$ cat src/rtl/rns_pipe_pkg.sv
// Shared constants and types for the RISC-RNS pipeline registers.
package rns_pipe_pkg;
  localparam int REG_ADDR_W  = 4;
  localparam int REG3_ADDR_W = 3;
  localparam int LANE_W      = 8;
  localparam int ALU_OP_W    = 5;

  // ID/EX stall FSM encoding
  localparam logic ST_RUN   = 1'b0;
  localparam logic ST_STALL = 1'b1;

  // Single-bit control flags that travel with each instruction
  typedef struct packed {
    logic valid;
    logic reg_wr_en;
    logic load;
    logic store;
  } ctrl_t;

  localparam ctrl_t CTRL_BUBBLE = '{valid: 1'b0, reg_wr_en: 1'b0, load: 1'b0, store: 1'b0};
endpackage

$ cat src/rtl/load_use_detect.sv
// Combinational load-use hazard detector: a load in EX writes a register
// that the instruction in ID actually reads.
module load_use_detect
  import rns_pipe_pkg::*;
(
  input  logic                   id_valid_i,
  input  logic                   use_op1_i,
  input  logic                   use_op2_i,
  input  logic                   use_op3_i,
  input  logic [REG_ADDR_W-1:0]  op1_addr_i,
  input  logic [REG_ADDR_W-1:0]  op2_addr_i,
  input  logic [REG3_ADDR_W-1:0] op3_addr_i,
  input  logic                   ex_valid_i,
  input  logic                   ex_load_i,
  input  logic                   ex_wr_en_i,
  input  logic [REG_ADDR_W-1:0]  ex_dest_i,
  output logic                   hazard_o
);
  logic [REG_ADDR_W-1:0] op3_ext;
  logic                  src_match;

  // op3 lives in the narrower binary regfile; widen only for the compare
  assign op3_ext   = {1'b0, op3_addr_i};
  assign src_match = (use_op1_i & (op1_addr_i == ex_dest_i))
                   | (use_op2_i & (op2_addr_i == ex_dest_i))
                   | (use_op3_i & (op3_ext    == ex_dest_i));
  assign hazard_o  = id_valid_i & ex_valid_i & ex_load_i & ex_wr_en_i & src_match;
endmodule

$ cat src/rtl/id_ex_stage.sv
// ID/EX pipeline register with load-use stall FSM and branch-flush squash.
module id_ex_stage
  import rns_pipe_pkg::*;
#(
  parameter int NUM_DOMAINS = 1,
  parameter int LOAD_LAT    = 1,
  parameter int ALU_OP_W    = 5
) (
  input  logic                          clk,
  input  logic                          rst,
  input  logic                          valid_ID,
  input  logic [3:0]                    op1_addr_ID,
  input  logic [3:0]                    op2_addr_ID,
  input  logic [2:0]                    op3_addr_ID,
  input  logic                          use_op1_ID,
  input  logic                          use_op2_ID,
  input  logic                          use_op3_ID,
  input  logic [NUM_DOMAINS*8-1:0]      op1_data_ID,
  input  logic [NUM_DOMAINS*8-1:0]      op2_data_ID,
  input  logic [7:0]                    op3_data_ID,
  input  logic [3:0]                    dest_addr_ID,
  input  logic                          reg_wr_en_ID,
  input  logic                          load_true_ID,
  input  logic                          store_true_ID,
  input  logic [ALU_OP_W-1:0]           alu_op_ID,
  input  logic                          flush_EX,
  output logic                          valid_IDtoEX,
  output logic [3:0]                    op1_addr_IDtoEX,
  output logic [3:0]                    op2_addr_IDtoEX,
  output logic [2:0]                    op3_addr_IDtoEX,
  output logic [NUM_DOMAINS*8-1:0]      op1_data_IDtoEX,
  output logic [NUM_DOMAINS*8-1:0]      op2_data_IDtoEX,
  output logic [7:0]                    op3_data_IDtoEX,
  output logic [3:0]                    dest_addr_IDtoEX,
  output logic                          reg_wr_en_IDtoEX,
  output logic                          load_true_EX,
  output logic                          store_true_IDtoEX,
  output logic [ALU_OP_W-1:0]           alu_op_IDtoEX,
  output logic                          stall_IFID
);
  localparam int DW = NUM_DOMAINS * LANE_W;

  logic                   state_q, state_d;
  logic [2:0]             cnt_q, cnt_d;
  logic                   hazard;
  logic                   take_id;
  logic                   stall;

  ctrl_t                  ctrl_q;
  logic [3:0]             op1_addr_q, op2_addr_q, dest_q;
  logic [2:0]             op3_addr_q;
  logic [DW-1:0]          op1_data_q, op2_data_q;
  logic [7:0]             op3_data_q;
  logic [ALU_OP_W-1:0]    alu_op_q;

  load_use_detect u_detect (
    .id_valid_i (valid_ID),
    .use_op1_i  (use_op1_ID),
    .use_op2_i  (use_op2_ID),
    .use_op3_i  (use_op3_ID),
    .op1_addr_i (op1_addr_ID),
    .op2_addr_i (op2_addr_ID),
    .op3_addr_i (op3_addr_ID),
    .ex_valid_i (ctrl_q.valid),
    .ex_load_i  (ctrl_q.load),
    .ex_wr_en_i (ctrl_q.reg_wr_en),
    .ex_dest_i  (dest_q),
    .hazard_o   (hazard)
  );

  // Stall FSM: flush beats everything; hazards are only looked at in RUN
  always_comb begin
    state_d = state_q;
    cnt_d   = cnt_q;
    take_id = 1'b0;
    stall   = 1'b0;
    if (flush_EX) begin
      state_d = ST_RUN;
      cnt_d   = 3'd0;
    end else if (state_q == ST_RUN) begin
      if (hazard) begin
        stall   = 1'b1;
        cnt_d   = 3'(LOAD_LAT - 1);
        state_d = (LOAD_LAT > 1) ? ST_STALL : ST_RUN;
      end else begin
        take_id = 1'b1;
      end
    end else begin
      stall = 1'b1;
      cnt_d = cnt_q - 3'd1;
      if (cnt_q == 3'd1) state_d = ST_RUN;
    end
  end

  assign stall_IFID = stall & ~rst;

  // Pipeline register: capture ID fields or insert an all-zero bubble
  always_ff @(posedge clk) begin
    if (rst) begin
      state_q    <= ST_RUN;
      cnt_q      <= 3'd0;
      ctrl_q     <= CTRL_BUBBLE;
      op1_addr_q <= '0;
      op2_addr_q <= '0;
      op3_addr_q <= '0;
      op1_data_q <= '0;
      op2_data_q <= '0;
      op3_data_q <= '0;
      dest_q     <= '0;
      alu_op_q   <= '0;
    end else begin
      state_q <= state_d;
      cnt_q   <= cnt_d;
      if (take_id) begin
        ctrl_q     <= '{valid: valid_ID, reg_wr_en: reg_wr_en_ID,
                        load: load_true_ID, store: store_true_ID};
        op1_addr_q <= op1_addr_ID;
        op2_addr_q <= op2_addr_ID;
        op3_addr_q <= op3_addr_ID;
        op1_data_q <= op1_data_ID;
        op2_data_q <= op2_data_ID;
        op3_data_q <= op3_data_ID;
        dest_q     <= dest_addr_ID;
        alu_op_q   <= alu_op_ID;
      end else begin
        ctrl_q     <= CTRL_BUBBLE;
        op1_addr_q <= '0;
        op2_addr_q <= '0;
        op3_addr_q <= '0;
        op1_data_q <= '0;
        op2_data_q <= '0;
        op3_data_q <= '0;
        dest_q     <= '0;
        alu_op_q   <= '0;
      end
    end
  end

  assign valid_IDtoEX      = ctrl_q.valid;
  assign reg_wr_en_IDtoEX  = ctrl_q.reg_wr_en;
  assign load_true_EX      = ctrl_q.load;
  assign store_true_IDtoEX = ctrl_q.store;
  assign op1_addr_IDtoEX   = op1_addr_q;
  assign op2_addr_IDtoEX   = op2_addr_q;
  assign op3_addr_IDtoEX   = op3_addr_q;
  assign op1_data_IDtoEX   = op1_data_q;
  assign op2_data_IDtoEX   = op2_data_q;
  assign op3_data_IDtoEX   = op3_data_q;
  assign dest_addr_IDtoEX  = dest_q;
  assign alu_op_IDtoEX     = alu_op_q;
endmodule

$ cat config.mk
export PLATFORM = asap7
export DESIGN_NAME = id_ex_stage
export DESIGN_NICKNAME = d
export VERILOG_FILES = /design/src/rtl/rns_pipe_pkg.sv /design/src/rtl/load_use_detect.sv /design/src/rtl/id_ex_stage.sv
export SDC_FILE = /design/constraint.sdc
export NUM_CORES = 1
export LEC_CHECK = 0
export ABC_AREA = 1
export BUFFER_PORTS_ARGS = -buffer_cell BUFx2_ASAP7_75t_R
export CAP_MARGIN = 20
export CELL_PAD_IN_SITES_DETAIL_PLACEMENT = 1
export CELL_PAD_IN_SITES_GLOBAL_PLACEMENT = 1
export CORE_UTILIZATION = 36
export CORNER = TC
export CTS_CLUSTER_SIZE = 20
export DETAILED_ROUTE_END_ITERATION = 10
export PLACE_DENSITY_LB_ADDON = 0.3
export SETUP_SLACK_MARGIN = 15.0
export SYNTH_ARGS = -nofsm -noshare
export SYNTH_HDL_FRONTEND = slang
export SYNTH_SLANG_ARGS = --single-unit
$ cat constraint.sdc
# times in ps, capacitances in fF
create_clock -name clk -period 290 [get_ports clk]
set_input_delay 14.5 -clock clk [delete_from_list [all_inputs] [get_ports clk]]
set_output_delay 14.5 -clock clk [all_outputs]
set_load 1 [all_outputs]
Word-level counts from Yosys, hierarchy flattened
Cells that the tools add are included.
{ "totals": {"register_bits": 52, "latchBits": 0, "ram_bits": 0, "mem_bits_ro": 0, "input_bits": 54, "output_inout_bits": 49, "word_cells": 45, "memories": 0} }
{ "classes": {"addsub": 1, "multipliers": 0, "div_mod_pow": 0, "order_cmp": 0, "n_eq_ne": 4, "shifts": 0, "mux": 9, "n_bitwise": 13, "reduce_logical": 4} }
{ "op_table": {"columns": ["op", "count"], "rows": [
  ["$and A1 B1 Y1", 8],
  ["$eq A4 B4 Y1", 2],
  ["$mux W1", 7],
  ["$mux W3", 2],
  ["$eq A3 B4 Y1", 1],
  ["$reduce_or A2 Y1", 2],
  ["$eq A3 B1 Y1 const B", 1],
  ["$not A1 Y1", 3],
  ["$reduce_or A3 Y1", 1],
  ["$sub A3 B1 Y3 const B", 1],
  ["$or A1 B1 Y1", 2],
  ["$reduce_bool A2 Y1", 1]
]} }

Longest topological paths before layout
Gate-level depths: netlist (run 1).
{ "depth": {"word_depth": 10, "ltp_mapped": 9, "ltp_nobuf": 8} }

Hierarchy
Synthesis (run 1) repeated with hierarchy kept, for this count alone.
{ "hier_totals": {"cells_unflattened": 215, "hier_area_um2": 28.446} }
{ "modules_own_cells": {"columns": ["mod", "instances", "cells_each", "area_each_um2", "seq_area_each_um2"], "rows": [
  ["id_ex_stage", 1, 183, 24.903, 15.163],
  ["load_use_detect", 1, 32, 3.543, 0.000]
]} }

Least setup slack after synthesis (run 1)
No wires, ideal clock.
{ "synth_timing": {"path_type": "register -> register", "from": "register dest_q[2], in the netlist dest_addr_IDtoEX[2]", "to": "register alu_op_q[0], in the netlist alu_op_IDtoEX[0]", "setup_time_ps": 20.5, "arrival_ps": 238.4, "t_required_ps": 269.5, "slack_ps": 31.1, "path_stages_with_launch": 9, "path_buffers": 2, "synth_period_minus_slack_ps": 258.9, "cell_sequence": "DFFHQNx1 > XNOR2x2 > NOR2x1 > NAND3x1 > NAND2x1 > OAI21x1 > BUFx6f > BUFx6f > AND4x2"} }
{ "synth_between": {"elab_chain_cells": 10, "word_cells_on_any_way": 14, "cone_classes": "eq/ne (3); mux (3); bitwise (7); reduce/logical (1)"} }
{ "synth_lines": {"columns": ["item", "line_no", "rtl"], "rows": [
  ["from (decl)", "id_ex_stage.sv:50", "logic [3:0] op1_addr_q, op2_addr_q, dest_q;"],
  ["from (signal assigned)", "id_ex_stage.sv:123", "dest_q <= dest_addr_ID;"],
  ["$eq A4 B4 Y1 (on tied branches)", "load_use_detect.sv:24, load_use_detect.sv:25", null],
  ["$and A1 B1 Y1 (on tied branches)", "load_use_detect.sv:24, load_use_detect.sv:25", null],
  ["$or A1 B1 Y1", "load_use_detect.sv:25", "| (use_op2_i & (op2_addr_i == ex_dest_i))"],
  ["$or A1 B1 Y1 *", "load_use_detect.sv:26", "| (use_op3_i & (op3_ext == ex_dest_i));"],
  ["$and A1 B1 Y1 *", "load_use_detect.sv:27", "assign hazard_o = id_valid_i & ex_valid_i & ex_load_i & ex_wr_en_i & src_match;"],
  ["$mux W1 *", "id_ex_stage.sv:81", "if (hazard) begin"],
  ["$mux W1 *", "id_ex_stage.sv:80", "end else if (state_q == ST_RUN) begin"],
  ["$mux W1 *", "id_ex_stage.sv:77", "if (flush_EX) begin"],
  ["$not A1 Y1 (no source line) *", null, null],
  ["$reduce_or A2 Y1 (no source line) *", null, null],
  ["to (signal assigned)", "id_ex_stage.sv:124", "alu_op_q <= alu_op_ID;"],
  ["to (decl)", "id_ex_stage.sv:54", "logic [ALU_OP_W-1:0] alu_op_q;"]
]} }
Mark *: on every way between the ends. The rest lies on a longest branch, timed or not.
A chain may end at the register's enable or synchronous reset.

Worst setup path in the final report (run 1)
{ "layout_timing": {"from": "register dest_q[2], in the netlist dest_addr_IDtoEX[2]", "to": "output port stall_IFID"} }
{ "layout_between": {"elab_chain_cells": 9, "word_cells_on_any_way": 13, "cone_classes": "eq/ne (3); mux (3); bitwise (7)"} }
{ "layout_lines": {"columns": ["item", "line_no", "rtl"], "rows": [
  ["$eq A4 B4 Y1 (on tied branches)", "load_use_detect.sv:24, load_use_detect.sv:25", null],
  ["$and A1 B1 Y1 (on tied branches)", "load_use_detect.sv:24, load_use_detect.sv:25", null],
  ["$or A1 B1 Y1", "load_use_detect.sv:25", null],
  ["$or A1 B1 Y1 *", "load_use_detect.sv:26", null],
  ["$and A1 B1 Y1 *", "load_use_detect.sv:27", null],
  ["$mux W1 *", "id_ex_stage.sv:81", null],
  ["$mux W1 *", "id_ex_stage.sv:80", null],
  ["$mux W1 *", "id_ex_stage.sv:77", null],
  ["$and A1 B1 Y1 *", "id_ex_stage.sv:95", "assign stall_IFID = stall & ~rst;"],
  ["to (decl)", "id_ex_stage.sv:39", "output logic stall_IFID"]
]} }
Marks and branches as above.

==> Implementation_results.wiki, run 1 <==
{| class="wikitable"
! Metric !! Value
|-
| CTS Sinks || 52
|-
| Outcome || finished, violations left
|-
| CP top delay family || simple AND/OR/NAND/NOR gates
|-
| Deepest level of the CTS H-tree || 2
|-
| Mapped Area || ~29 um2
|-
| Transition time at the pin with the least slew margin || about 75 ps
|-
| Gpl congestion || ~0.5
|-
| Post-synthesis cell type count || 21
|-
| Data arrival, critical path || between 200 and 300 ps
|-
| Final ANT Viol Nets || 0
|-
| Height of the die || about 11 um
|-
| Hold slack final || about 2.4 ps
|-
| Dominant cells by area after synthesis || DFFHQNx1_ASAP7_75t_R 52%, AND4x1_ASAP7_75t_R 13%, INVx1_ASAP7_75t_R 8.2%
|-
| Number of synthesized register bits || 52
|-
| Final setup margin || -20.4 ps
|-
| Clock edge transition at the registers on the reported setup and hold paths || approximately 54 ps
|-
| Number of port buffers || 102
|-
| Std-Cell Core Area || roughly 77 um2
|-
| Routed len/inst || 1.95 um
|-
| Pwr/cell area || 8700 nW/um2
|-
| Fmax achieved || about 3200 MHz
|-
| Number of rows created at floorplan || 32
|-
| Commonest cells in the synthesized netlist || 54 x INVx1_ASAP7_75t_R, 52 x DFFHQNx1_ASAP7_75t_R, 37 x AND4x1_ASAP7_75t_R
|-
| Synthesized instance count || approximately 220
|-
| Failing checks || setup timing
|-
| Path class of the lowest-slack min-delay path || input pin to register
|-
| Period utilization || 1.07
|-
| Post-synthesis sequential area ratio || 0.524
|-
| Final-stage net count || slightly above 500
|-
| Share of post-route cells with drive strength above 1 || 0.622
|-
| Count of endpoints failing hold in the final timing report || 0
|-
| CTS Buf Count || 5
|-
| Worst slew margin relative to its limit || 0.765
|-
| Syn. warnings || 1
|-
| Sum of negative setup slack || -20.9 ps
|-
| Primary FF master, synth || DFFHQNx1_ASAP7_75t_R
|-
| Crit path kind || register to output pin
|-
| Minimum setup slack after placement || ~21 ps
|-
| Number of slew-limit violations in the final report || 0
|-
| Leakage Power || 49.9 nW
|-
| Via count of the first global-routing pass || 2,837
|-
| Largest net degree at the start of global routing || ~50
|-
| Final setup violating endpoints || 2
|-
| Via/cell ratio || between 5 and 6
|-
| Largest buffer count on any clock path || 2
|-
| Unrepaired setup endpoints after global routing || yes
|-
| Global-route total usage across every layer || 0.0857
|-
| Vias || 2,949
|-
| Post-route core utilization || 0.666
|-
| Final WL || 1030 um
|-
| Ports || roughly 100
|-
| Setup slack of the worst register-to-register path || -0.5 ps
|-
| Clock tree root driver cell || BUFx2_ASAP7_75t_R
|-
| Max-cap violations || 0
|-
| Total nets after synthesis || approximately 270
|-
| Residual DRC count || 0
|-
| Starting density of the core || 0.376
|-
| Largest fanout of any net on the critical path || 4
|-
| Post-detail-place hpwl || ~490 um
|-
| Global-route wire length before repair || about 1300 um
|-
| Maximum resistive drop on vdd || 2.79 mV
|-
| Area leader, netlist || DFFHQNx1_ASAP7_75t_R
|-
| Maximum clock skew at final layout || 8.47 ps
|-
| Post-synthesis async set-or-reset flop share || 0
|-
| Die X-Extent || 11.0 um
|-
| Area fraction of the dominant cell type after synthesis || 0.524
|-
| Total overflow reported by the global router || 0
|-
| CP Cell Sequence || XNOR2x2 -> NOR2x1 -> NAND3x1 -> NAND2x1 -> OAI21x1 -> NAND2x1 -> AND2x2 -> BUFx3
|-
| Critical path endpoint category || output pin
|-
| Final period demand of the worst path || around 310 ps
|-
| Die area || ~120 um2
|-
| Most instantiated library cell after synthesis || INVx1_ASAP7_75t_R
|-
| Data required time at the worst endpoint || about 280 ps
|-
| First drt pass iteration count || 2
|-
| Clock tree from TritonCTS || built
|-
| Clock latency reported for the late side of the worst-skew pair || ~61 ps
|-
| Avg Inst Size Synth || 0.133 um2
|-
| Count of inserted antenna diode cells || 0
|-
| Number of DRC markers in iteration 0 || 61
|-
| Critical path buffer and inverter count || 1
|-
| Area overhead of the layout relative to synthesis || 77.2%
|-
| Dominant cell type by count on the critical path || NAND2x1_ASAP7_75t_R
|-
| Critical Path Source Type || register
|-
| CP max-delay cell || DFFHQNx1_ASAP7_75t_R
|-
| Slowest Stage Delay on Critical Path || 79 ps
|}
## through the flow
stage	cell area [um2]	power (mW)	cells
floorplan	28.9	0.255	217
global placement	37.5	0.278	372
detailed placement	37.5	0.279	372
CTS	46.7	0.435	484
global route	51.3	0.456	530
finish	51.3	0.446	530
## layout by cell type, fill, tap and decap left out
cell type / instances
AND2x2_ASAP7_75t_R: 3
AND3x1_ASAP7_75t_R: 2
AND4x1_ASAP7_75t_R: 37
AND4x2_ASAP7_75t_R: 9
AO21x1_ASAP7_75t_R: 2
AOI211x1_ASAP7_75t_R: 1
AOI21x1_ASAP7_75t_R: 4
BUFx10_ASAP7_75t_R: 1
BUFx12f_ASAP7_75t_R: 6
BUFx2_ASAP7_75t_R: 243
BUFx24_ASAP7_75t_R: 1
BUFx3_ASAP7_75t_R: 6
BUFx4f_ASAP7_75t_R: 1
BUFx6f_ASAP7_75t_R: 6
CKINVDCx5p33_ASAP7_75t_R: 1
DFFHQNx1_ASAP7_75t_R: 50
DFFHQNx2_ASAP7_75t_R: 2
INVx1_ASAP7_75t_R: 54
INVx2_ASAP7_75t_R: 2
INVx3_ASAP7_75t_R: 1
NAND2x1_ASAP7_75t_R: 8
NAND3x1_ASAP7_75t_R: 3
NOR2x1_ASAP7_75t_R: 10
OA21x2_ASAP7_75t_R: 1
OAI21x1_ASAP7_75t_R: 4
OR3x1_ASAP7_75t_R: 1
XNOR2x2_ASAP7_75t_R: 6
XOR2x2_ASAP7_75t_R: 1
## registers in the layout (all words and copies together) (netlist names)
signal / cells
alu_op_IDtoEX: 5
cnt_q: 3
dest_addr_IDtoEX: 4
load_true_EX: 1
op1_addr_IDtoEX: 4
op1_data_IDtoEX: 8
op2_addr_IDtoEX: 4
op2_data_IDtoEX: 8
op3_addr_IDtoEX: 3
op3_data_IDtoEX: 8
reg_wr_en_IDtoEX: 1
state_q: 1
store_true_IDtoEX: 1
valid_IDtoEX: 1
## cell type report
type / count / area, um2
sequential: 52 / 15.2
multi-input combinational: 92 / 9.91
tap: 64 / 1.87
clock inverter: 1 / 0.321
timing repair buffer: 257 / 20.4
fill: 657 / 25.7
inverter: 57 / 2.55
clock buffer: 7 / 1.01
## repair_timing
item | in CTS | in global routing
hold buffers | 101 | 36
pin swaps | 7 | 6
setup buffers | 3 | 2
cloned | 0 | 8
resized for setup | 6 | 25
hold endpoints to repair | 48 | 36
endpoints found under the setup margin | 1 | 50
## metal layers
layer / global-route usage / wire, um / up-vias / share of wire
M1: - / - / 1184 / -
M4: 0.0329 / 78 / 49 / 0.076
M5: 0.0345 / 46 / 0 / 0.045
M6: 0 / 0 / 0 / 0
M7: 0 / 0 / - / 0
M3: 0.192 / 554 / 185 / 0.54
M2: 0.154 / 354 / 1531 / 0.34
## report_power, final
part           internal (mW)  switching, mW  leakage [nW]  total, mW
logic                 0.0522         0.0306          36.7     0.0828
clock network         0.0691         0.0735          1.51      0.143
registers              0.217        0.00340          11.7      0.221
## worst paths after layout
path                   endpoint                 from  depth (start not counted)
max reg2reg  op1_addr_IDtoEX[0]  dest_addr_IDtoEX[2]                         10
max                  stall_IFID  dest_addr_IDtoEX[2]                          8
min reg2reg            cnt_q[0]             cnt_q[0]                          2
min          op3_addr_IDtoEX[1]       op3_addr_ID[1]                          4
## worst register-to-register path, stage delays in order, from the launching register on
cell and delay (ps):
DFFHQNx1_ASAP7_75t_R 77, BUFx3_ASAP7_75t_R 29, OAI21x1_ASAP7_75t_R 13, NOR2x1_ASAP7_75t_R 14, NAND2x1_ASAP7_75t_R 13, NAND2x1_ASAP7_75t_R 11
OAI21x1_ASAP7_75t_R 17, BUFx3_ASAP7_75t_R 26, BUFx12f_ASAP7_75t_R 21, BUFx12f_ASAP7_75t_R 20, AND4x2_ASAP7_75t_R 33
## logic make-up after synthesis
family	synth area share
DFF	0.524
AOI/OAI and AO/OA	0.0479
xor gates and xnor gates	0.0388
and+or+nand+nor	0.256
buffers and inverters	0.134
(Power assumes the default switching activity.)
==> inputs of run 2 (changes only) <==
- CORE_ASPECT_RATIO: unset -> 0.9
- REMOVE_ABC_BUFFERS: unset -> 1
==> Implementation_results.wiki, run 2 (synthesized netlist as in run 1, its figures left out) <==
{| class="wikitable"
! Metric !! Value
|-
| Outcome || finished, violations left
|-
| Failing checks || setup timing
|-
| Post-layout instance count excluding filler cells || 520 (-1.9%)
|-
| Largest buffer count on any clock path || 2 (unchanged)
|-
| Period utilization || 1.06 (-0.00772)
|-
| M4 WL post-DR || 77 um (-1.3%)
|-
| Path class of the lowest-slack min-delay path || input pin to register
|-
| Die X-Extent || 11.5 um (+4.4%)
|-
| CTS Sinks || 52 (unchanged)
|-
| Pwr/cell area || 8020 nW/um2 (-7.8%)
|-
| Deepest level of the CTS H-tree || 2 (unchanged)
|-
| Cell total after placement || 373 (+0.27%)
|-
| Max-cap violations || 0 (unchanged)
|-
| Crit path kind || register to output pin
|-
| Commonest non-fill, non-tap cell in the layout || BUFx2_ASAP7_75t_R
|-
| Post-detail-place hpwl || 513 um (+3.8%)
|-
| Final-stage net count || 512 (-1.3%)
|-
| Cell area after layout || 48.8 um2 (-4.9%)
|-
| Area overhead of the layout relative to synthesis || 68.5%
|-
| Power Total || 391 uW (-12%)
|-
| Final WL || 950 um (-8.0%)
|-
| Worst slew margin relative to its limit || 0.575 (-0.190)
|-
| Global-route total usage across every layer || 0.0859 (+0.000192)
|-
| Die area || 120 um2 (about the same)
|-
| Count of endpoints failing hold in the final timing report || 0 (unchanged)
|-
| Setup slack of the worst register-to-register path || 11 ps (+12 ps)
|-
| Largest fanout of any net on the critical path || 4 (unchanged)
|-
| Largest net degree at the start of global routing || 32 (-37%)
|-
| Post-route core utilization || 0.620 (-0.0463)
|-
| Most frequent cells in the layout || 241 x BUFx2_ASAP7_75t_R, 54 x INVx1_ASAP7_75t_R, 50 x DFFHQNx1_ASAP7_75t_R
|-
| Fmax achieved || 3240 MHz (+0.73%)
|-
| Share of post-route cells with drive strength above 1 || 0.616 (-0.00660)
|-
| Gpl congestion || 0.523 (+2.3%)
|-
| Detailed-routed wire length on M3 || 486 um (-12%)
|-
| Vias || 2,891 (-2.0%)
|-
| Routed len/inst || 1.83 um (-6.3%)
|-
| Starting density of the core || 0.368 (-0.00795)
|-
| Residual DRC count || 0 (unchanged)
|-
| Final period demand of the worst path || 308 ps (-2.24 ps)
|-
| Clock tree root driver cell || BUFx2_ASAP7_75t_R
|-
| Transition time at the pin with the least slew margin || 136 ps (+60.9 ps)
|-
| Unrepaired setup endpoints after global routing || yes
|-
| First drt pass iteration count || 3 (+1)
|-
| Count of inserted antenna diode cells || 0 (unchanged)
|-
| Instance area at placement || 37.7 um2 (+0.54%)
|-
| Critical path endpoint category || output pin
|-
| Clock tree from TritonCTS || built
|-
| Number of rows created at floorplan || 31 (-3.1%)
|-
| Number of port buffers || 102 (unchanged)
|-
| CTS Buf Count || 5 (unchanged)
|-
| Maximum clock skew at final layout || 5.67 ps (-2.80 ps)
|-
| Wire length the detailed router placed on M2 || 335 um (-5.4%)
|-
| Number of slew-limit violations in the final report || 0 (unchanged)
|-
| Clock edge transition at the registers on the reported setup and hold paths || 47 ps (-7 ps)
|-
| Data required time at the worst endpoint || 276 ps (about the same)
|-
| Data arrival, critical path || 294 ps (-2 ps)
|-
| Final setup margin || -18.2 ps (+2.24 ps)
|-
| Via/cell ratio || 5.56 (about the same)
|-
| Global-route wire length before repair || 1320 um (+0.30%)
|-
| Final ANT Viol Nets || 0 (unchanged)
|-
| Total overflow reported by the global router || 0 (unchanged)
|-
| Height of the die || 10.5 um (-4.2%)
|-
| Leakage Power || 43.8 nW (-12%)
|-
| Number of DRC markers in iteration 0 || 69 (+13%)
|-
| Critical Path Source Type || register
|-
| Maximum resistive drop on vdd || 2.09 mV (-25%)
|-
| Final setup violating endpoints || 1 (-1)
|-
| Clock latency reported for the late side of the worst-skew pair || 57 ps (-3 ps)
|-
| Ports || 103 (unchanged)
|-
| Via count of the first global-routing pass || 2,935 (+3.5%)
|-
| Std-Cell Core Area || 78.6 um2 (+2.2%)
|}
==> run 2: cell types whose count changed in the layout (fill, tap and decap cells not counted) <==
cell                      previous run  this run
BUFx24_ASAP7_75t_R                   1         0
BUFx4f_ASAP7_75t_R                   1         0
BUFx12f_ASAP7_75t_R                  6         1
BUFx2_ASAP7_75t_R                  243       241
BUFx6f_ASAP7_75t_R                   6         3
INVx3_ASAP7_75t_R                    1         3
BUFx10_ASAP7_75t_R                   1         0
CKINVDCx5p33_ASAP7_75t_R             1         0
BUFx3_ASAP7_75t_R                    6        10
==> run 2: area by class of cell <==
type | instances | area (um2)
inverters | 57 | 2.55
clock inverters | 2 | 0.146
multi-input cells | 92 | 9.91
well taps | 62 | 1.81
fillers | 675 | 29.9
repair buffers | 250 | 18.8
flip-flops and latches | 52 | 15.2
clock buffers | 5 | 0.365
==> run 2: through the flow <==
stage | hold slack [ps] | TNS (ps) | worst slack [ps]
2_1_floorplan | 18.1 | -3175 | -71.4
3_3_place_gp | 35.4 | 0 | 23.8
3_5_place_dp | 35.6 | 0 | 17.3
4_1_cts | -2.47 | -20.3 | -20.3
5_1_grt | 0.0168 | -30.8 | -30.8
6_report | 1.15 | -18.2 | -18.2
==> run 2: path summary, 6_finish.rpt <==
path	startpoint	to	depth (start not counted)
max	dest_addr_IDtoEX[2]	stall_IFID	8
min reg2reg	cnt_q[0]	cnt_q[0]	2
max reg2reg	dest_addr_IDtoEX[3]	op3_data_IDtoEX[6]	8
min	op3_data_ID[4]	op3_data_IDtoEX[4]	4
==> run 2: what timing repair did <==
item                                    CTS  global route
setup buffers                             3             2
hold buffers                            101            34
pin swaps                                 8             5
resized for setup                         5             2
gates cloned                              0             1
endpoints found under the setup margin    2            45
endpoints found under the hold margin    48            34
==> run 2: where the power goes <==
group          internal, mW  switching (mW)  total, mW
combinational        0.0522          0.0302     0.0824
sequential            0.217         0.00339      0.221
clock                0.0208          0.0672     0.0881
total                 0.290           0.101      0.391
==> run 2: worst max-delay path, cell delays in order, from the launching register on <==
cell	delay, ps
DFFHQNx1_ASAP7_75t_R	76
XNOR2x2_ASAP7_75t_R	44
NOR2x1_ASAP7_75t_R	14
NAND3x1_ASAP7_75t_R	13
NAND2x1_ASAP7_75t_R	13
OAI21x1_ASAP7_75t_R	14
NAND2x1_ASAP7_75t_R	17
AND2x2_ASAP7_75t_R	28
BUFx3_ASAP7_75t_R	18
==> run 2: per-layer routing <==
metal | track usage | vias up | share of wire
M1 | - | 1169 | -
M2 | 0.156 | 1495 | 0.35
M3 | 0.195 | 166 | 0.51
M4 | 0.0302 | 61 | 0.081
M5 | 0.0341 | 0 | 0.053
M6 | 0 | 0 | 0
M7 | 0 | - | 0
==> inputs of run 3 (changes only) <==
- ABC_AREA: 1 -> unset
==> Implementation_results.wiki, run 3 <==
{| class="wikitable"
! Metric !! Value
|-
| Cell area after layout || 51.9 um2 (+6.5%)
|-
| Largest net degree at the start of global routing || 17 (-47%)
|-
| Final setup margin || -23.9 ps (-5.70 ps)
|-
| Period utilization || 1.08 (+0.0197)
|-
| Critical path buffer and inverter count || 1 (unchanged)
|-
| Final setup violating endpoints || 42 (+41)
|-
| Fraction of power consumed by sequential logic || 0.477 (-0.087)
|-
| Via count of the first global-routing pass || 2,749 (-6.3%)
|-
| Cell total after placement || 358 (-4.0%)
|-
| CTS Sinks || 52 (unchanged)
|-
| Residual DRC count || 0 (unchanged)
|-
| Commonest non-fill, non-tap cell in the layout || BUFx2_ASAP7_75t_R
|-
| Final WL || 1180 um (+24%)
|-
| Failing checks || hold timing, setup timing
|-
| Post-route core utilization || 0.686 (+0.0664)
|-
| Maximum resistive drop on vdd || 3.14 mV (+50%)
|-
| Avg Inst Size Synth || 0.143 um2 (+7.0%)
|-
| Post-synthesis async set-or-reset flop share || 0 (unchanged)
|-
| Post-synthesis cell type count || 24 (+14%)
|-
| Clock power share || 0.304 (+0.079)
|-
| Routed len/inst || 2.30 um (+26%)
|-
| Number of port buffers || 102 (unchanged)
|-
| Area leader, netlist || DFFHQNx1_ASAP7_75t_R
|-
| CP Cell Sequence || OA22x2 -> AND5x1 -> AOI22x1 -> AND2x4 -> AOI211x1 -> BUFx3
|-
| Count of endpoints failing hold in the final timing report || 1 (+1)
|-
| CP top delay family || flip-flops
|-
| Height of the die || 10.4 um (-0.56%)
|-
| Most frequent cells in the layout || 243 x BUFx2_ASAP7_75t_R, 53 x INVx1_ASAP7_75t_R, 51 x DFFHQNx1_ASAP7_75t_R
|-
| Pwr/cell area || 8940 nW/um2 (+11%)
|-
| Data required time at the worst endpoint || 276 ps (about the same)
|-
| Commonest cells in the synthesized netlist || 53 x INVx1_ASAP7_75t_R, 52 x DFFHQNx1_ASAP7_75t_R, 30 x AND2x2_ASAP7_75t_R
|-
| Dominant cells by area after synthesis || DFFHQNx1_ASAP7_75t_R 53%, AND2x4_ASAP7_75t_R 10%, AND2x2_ASAP7_75t_R 9.2%
|-
| Global-route total usage across every layer || 0.0959 (+0.0101)
|-
| Die X-Extent || 11.4 um (-0.57%)
|-
| Largest buffer count on any clock path || 2 (unchanged)
|-
| Final period demand of the worst path || 314 ps (+5.70 ps)
|-
| Std-Cell Core Area || 75.7 um2 (-3.8%)
|-
| Data arrival, critical path || 299 ps (+6 ps)
|-
| Vias || 2,830 (-2.1%)
|-
| Crit path kind || register to output pin
|-
| Switching share of power || 0.246 (-0.0121)
|-
| Die area || 119 um2 (-1.1%)
|-
| Syn. warnings || 1 (unchanged)
|-
| Gpl congestion || 0.531 (+1.5%)
|-
| GR Layer Usage M4 || 0.0506 (+0.0204)
|-
| Combinational group share of total power || 0.219 (+0.008)
|-
| First drt pass iteration count || 3 (unchanged)
|-
| Primary FF master, synth || DFFHQNx1_ASAP7_75t_R
|-
| Area overhead of the layout relative to synthesis || 81.9%
|-
| Instance area at placement || 36.9 um2 (-2.0%)
|-
| Synthesized instance count || 200 (-7.8%)
|-
| Top Usage Layer GRT || M3
|-
| Power Total || 464 uW (+19%)
|-
| CTS Buf Count || 5 (unchanged)
|-
| Final-stage net count || 506 (-1.2%)
|-
| Critical path endpoint category || output pin
|-
| Largest fanout of any net on the critical path || 5 (+1)
|-
| Number of rows created at floorplan || 30 (-3.2%)
|-
| Number of synthesized register bits || 52 (unchanged)
|-
| Number of slew-limit violations in the final report || 0 (unchanged)
|-
| Hold slack final || -0.406 ps (-1.55 ps)
|-
| Terminus of the critical flop-to-flop path || op2_addr_IDtoEX[3]
|-
| Path class of the lowest-slack min-delay path || input pin to register
|-
| Setup slack of the worst register-to-register path || -13 ps (-24 ps)
|-
| Net Switching || 114 uW (+13%)
|-
| Clock edge transition at the registers on the reported setup and hold paths || 55 ps (+7 ps)
|-
| CP max-delay cell || DFFHQNx1_ASAP7_75t_R
|-
| Max-cap violations || 0 (unchanged)
|-
| Total overflow reported by the global router || 0 (unchanged)
|-
| Leakage Power || 53.0 nW (+21%)
|-
| Count of inserted antenna diode cells || 0 (unchanged)
|-
| Global-route wire length before repair || 1390 um (+5.3%)
|-
| Most instantiated library cell after synthesis || INVx1_ASAP7_75t_R
|-
| End point of the most critical hold path || cnt_q[2]
|-
| Number of cells on the worst hold path || 4 (unchanged)
|-
| Share of post-route cells with drive strength above 1 || 0.715 (+0.0995)
|-
| Clock tree root driver cell || BUFx2_ASAP7_75t_R
|-
| Sum of negative setup slack || -333 ps (-315 ps)
|-
| Maximum clock skew at final layout || 8.55 ps (+2.88 ps)
|-
| Final ANT Viol Nets || 0 (unchanged)
|-
| Hold wc startpoint || flush_EX
|-
| Global-route track usage on M3 || 0.197 (+0.00195)
|-
| Slowest Stage Delay on Critical Path || 81 ps (+5 ps)
|-
| Startpoint of the lowest-slack register-to-register path || dest_addr_IDtoEX[3]
|-
| Clock tree from TritonCTS || built
|-
| M2 Usage GRT || 0.178 (+0.0225)
|-
| Post-synthesis sequential area ratio || 0.531 (+0.00722)
|-
| Unrepaired setup endpoints after global routing || yes
|-
| Fmax achieved || 3190 MHz (-1.8%)
|-
| Post-detail-place hpwl || 471 um (-8.1%)
|-
| Area fraction of the dominant cell type after synthesis || 0.531 (+0.00722)
|-
| Critical Path Source Type || register
|-
| Clock latency reported for the late side of the worst-skew pair || 63 ps (+5 ps)
|-
| Worst slew margin relative to its limit || 0.778 (+0.203)
|-
| Transition time at the pin with the least slew margin || 71.1 ps (-65.0 ps)
|-
| Starting density of the core || 0.377 (+0.00927)
|-
| Reg2Reg Depth || 7 (-1)
|-
| Post-layout instance count excluding filler cells || 513 (-1.3%)
|-
| Outcome || finished, violations left
|-
| Cell internal pwr || 350 uW (+21%)
|-
| Number of DRC markers in iteration 0 || 49 (-29%)
|-
| Via/cell ratio || 5.52 (-0.77%)
|-
| Deepest level of the CTS H-tree || 2 (unchanged)
|-
| Ports || 103 (unchanged)
|-
| Mapped Area || 28.5 um2 (-1.4%)
|}
==> run 3: cell types whose count changed after synthesis, sizes merged, moves of 5 or more <==
cell	previous run	this run
AND2	3	50
AND4	46	3
BUF	16	6
NOR2	10	3
XNOR2	6	0
XOR2	1	7
AND3	2	7
==> run 3: how the worst max path moves through the flow <==
stage	from	end	depth (start not counted)
2_1_floorplan	dest_addr_IDtoEX[3]	alu_op_IDtoEX[2]	5
4_1_cts	dest_addr_IDtoEX[2]	stall_IFID	6
3_3_place_gp	dest_addr_IDtoEX[3]	alu_op_IDtoEX[2]	6
3_5_place_dp	dest_addr_IDtoEX[3]	op1_data_IDtoEX[4]	6
5_1_grt	dest_addr_IDtoEX[3]	stall_IFID	6
6_report	dest_addr_IDtoEX[3]	stall_IFID	6
==> run 3: tightest hold or removal path: cells and delay by family <==
| family | cells | cell delay, ps |
|---|---|---|
| AO/OA/AOI/OAI | 1 | 21 |
| AND/OR/NAND/NOR | 2 | 26 |
| buffers and inverters | 1 | 18 |
==> run 3: cells by family (layout without fill, tap and decap cells) <==
group,count (synthesis),after routing,share of synthesized area
buffers and inverters,59,312,0.117
flip-flops,52,52,0.531
AND/OR/NAND/NOR,73,73,0.273
AO/OA/AOI/OAI,9,9,0.0393
XOR/XNOR,7,7,0.0393
==> run 3: power groups by stage <==
stage	sequential (mW)	combinational, mW	clock, mW
6_report	0.222	0.102	0.141
5_1_grt	0.222	0.105	0.146
4_1_cts	0.220	0.0826	0.139
3_5_place_dp	0.230	0.0511	0
3_3_place_gp	0.230	0.0507	0
2_1_floorplan	0.230	0.0246	0
==> run 3: layout make-up <==
type,instances,area (um2)
Inverter,53,2.32
Clock inverter,1,0.0729
Fill cell,631,23.7
Timing Repair Buffer,251,19.9
Multi-Input combinational cell,89,11.7
Sequential cell,52,15.2
Tap cell,60,1.75
Clock buffer,7,1.01
==> run 3: repair_timing <==
| action | 4_1_cts | 5_1_grt |
|---|---|---|
| hold buffers | 101 | 36 |
| pin swaps | 34 | 20 |
| hold endpoints to repair | 50 | 36 |
| setup buffers | 4 | 1 |
| gates resized for setup | 31 | 22 |
| cloned | 3 | 2 |
| setup endpoints to repair | 40 | 49 |
==> run 3: metrics by stage <==
stage | setup slack, ps | hold slack, ps
after floorplan | -24.1 | 20.1
after global placement | 15.7 | 38.2
after detailed placement | 9.80 | 38.5
after CTS | -14.1 | -4.50
after global routing | -33.1 | -3.13
final | -23.9 | -0.406
==> run 3: routing by layer <==
layer | wire length [um] | share of wire
M2 | 416 | 0.35
M3 | 567 | 0.48
M4 | 131 | 0.11
M5 | 66 | 0.056
M6 | 0 | 0
M7 | 0 | 0
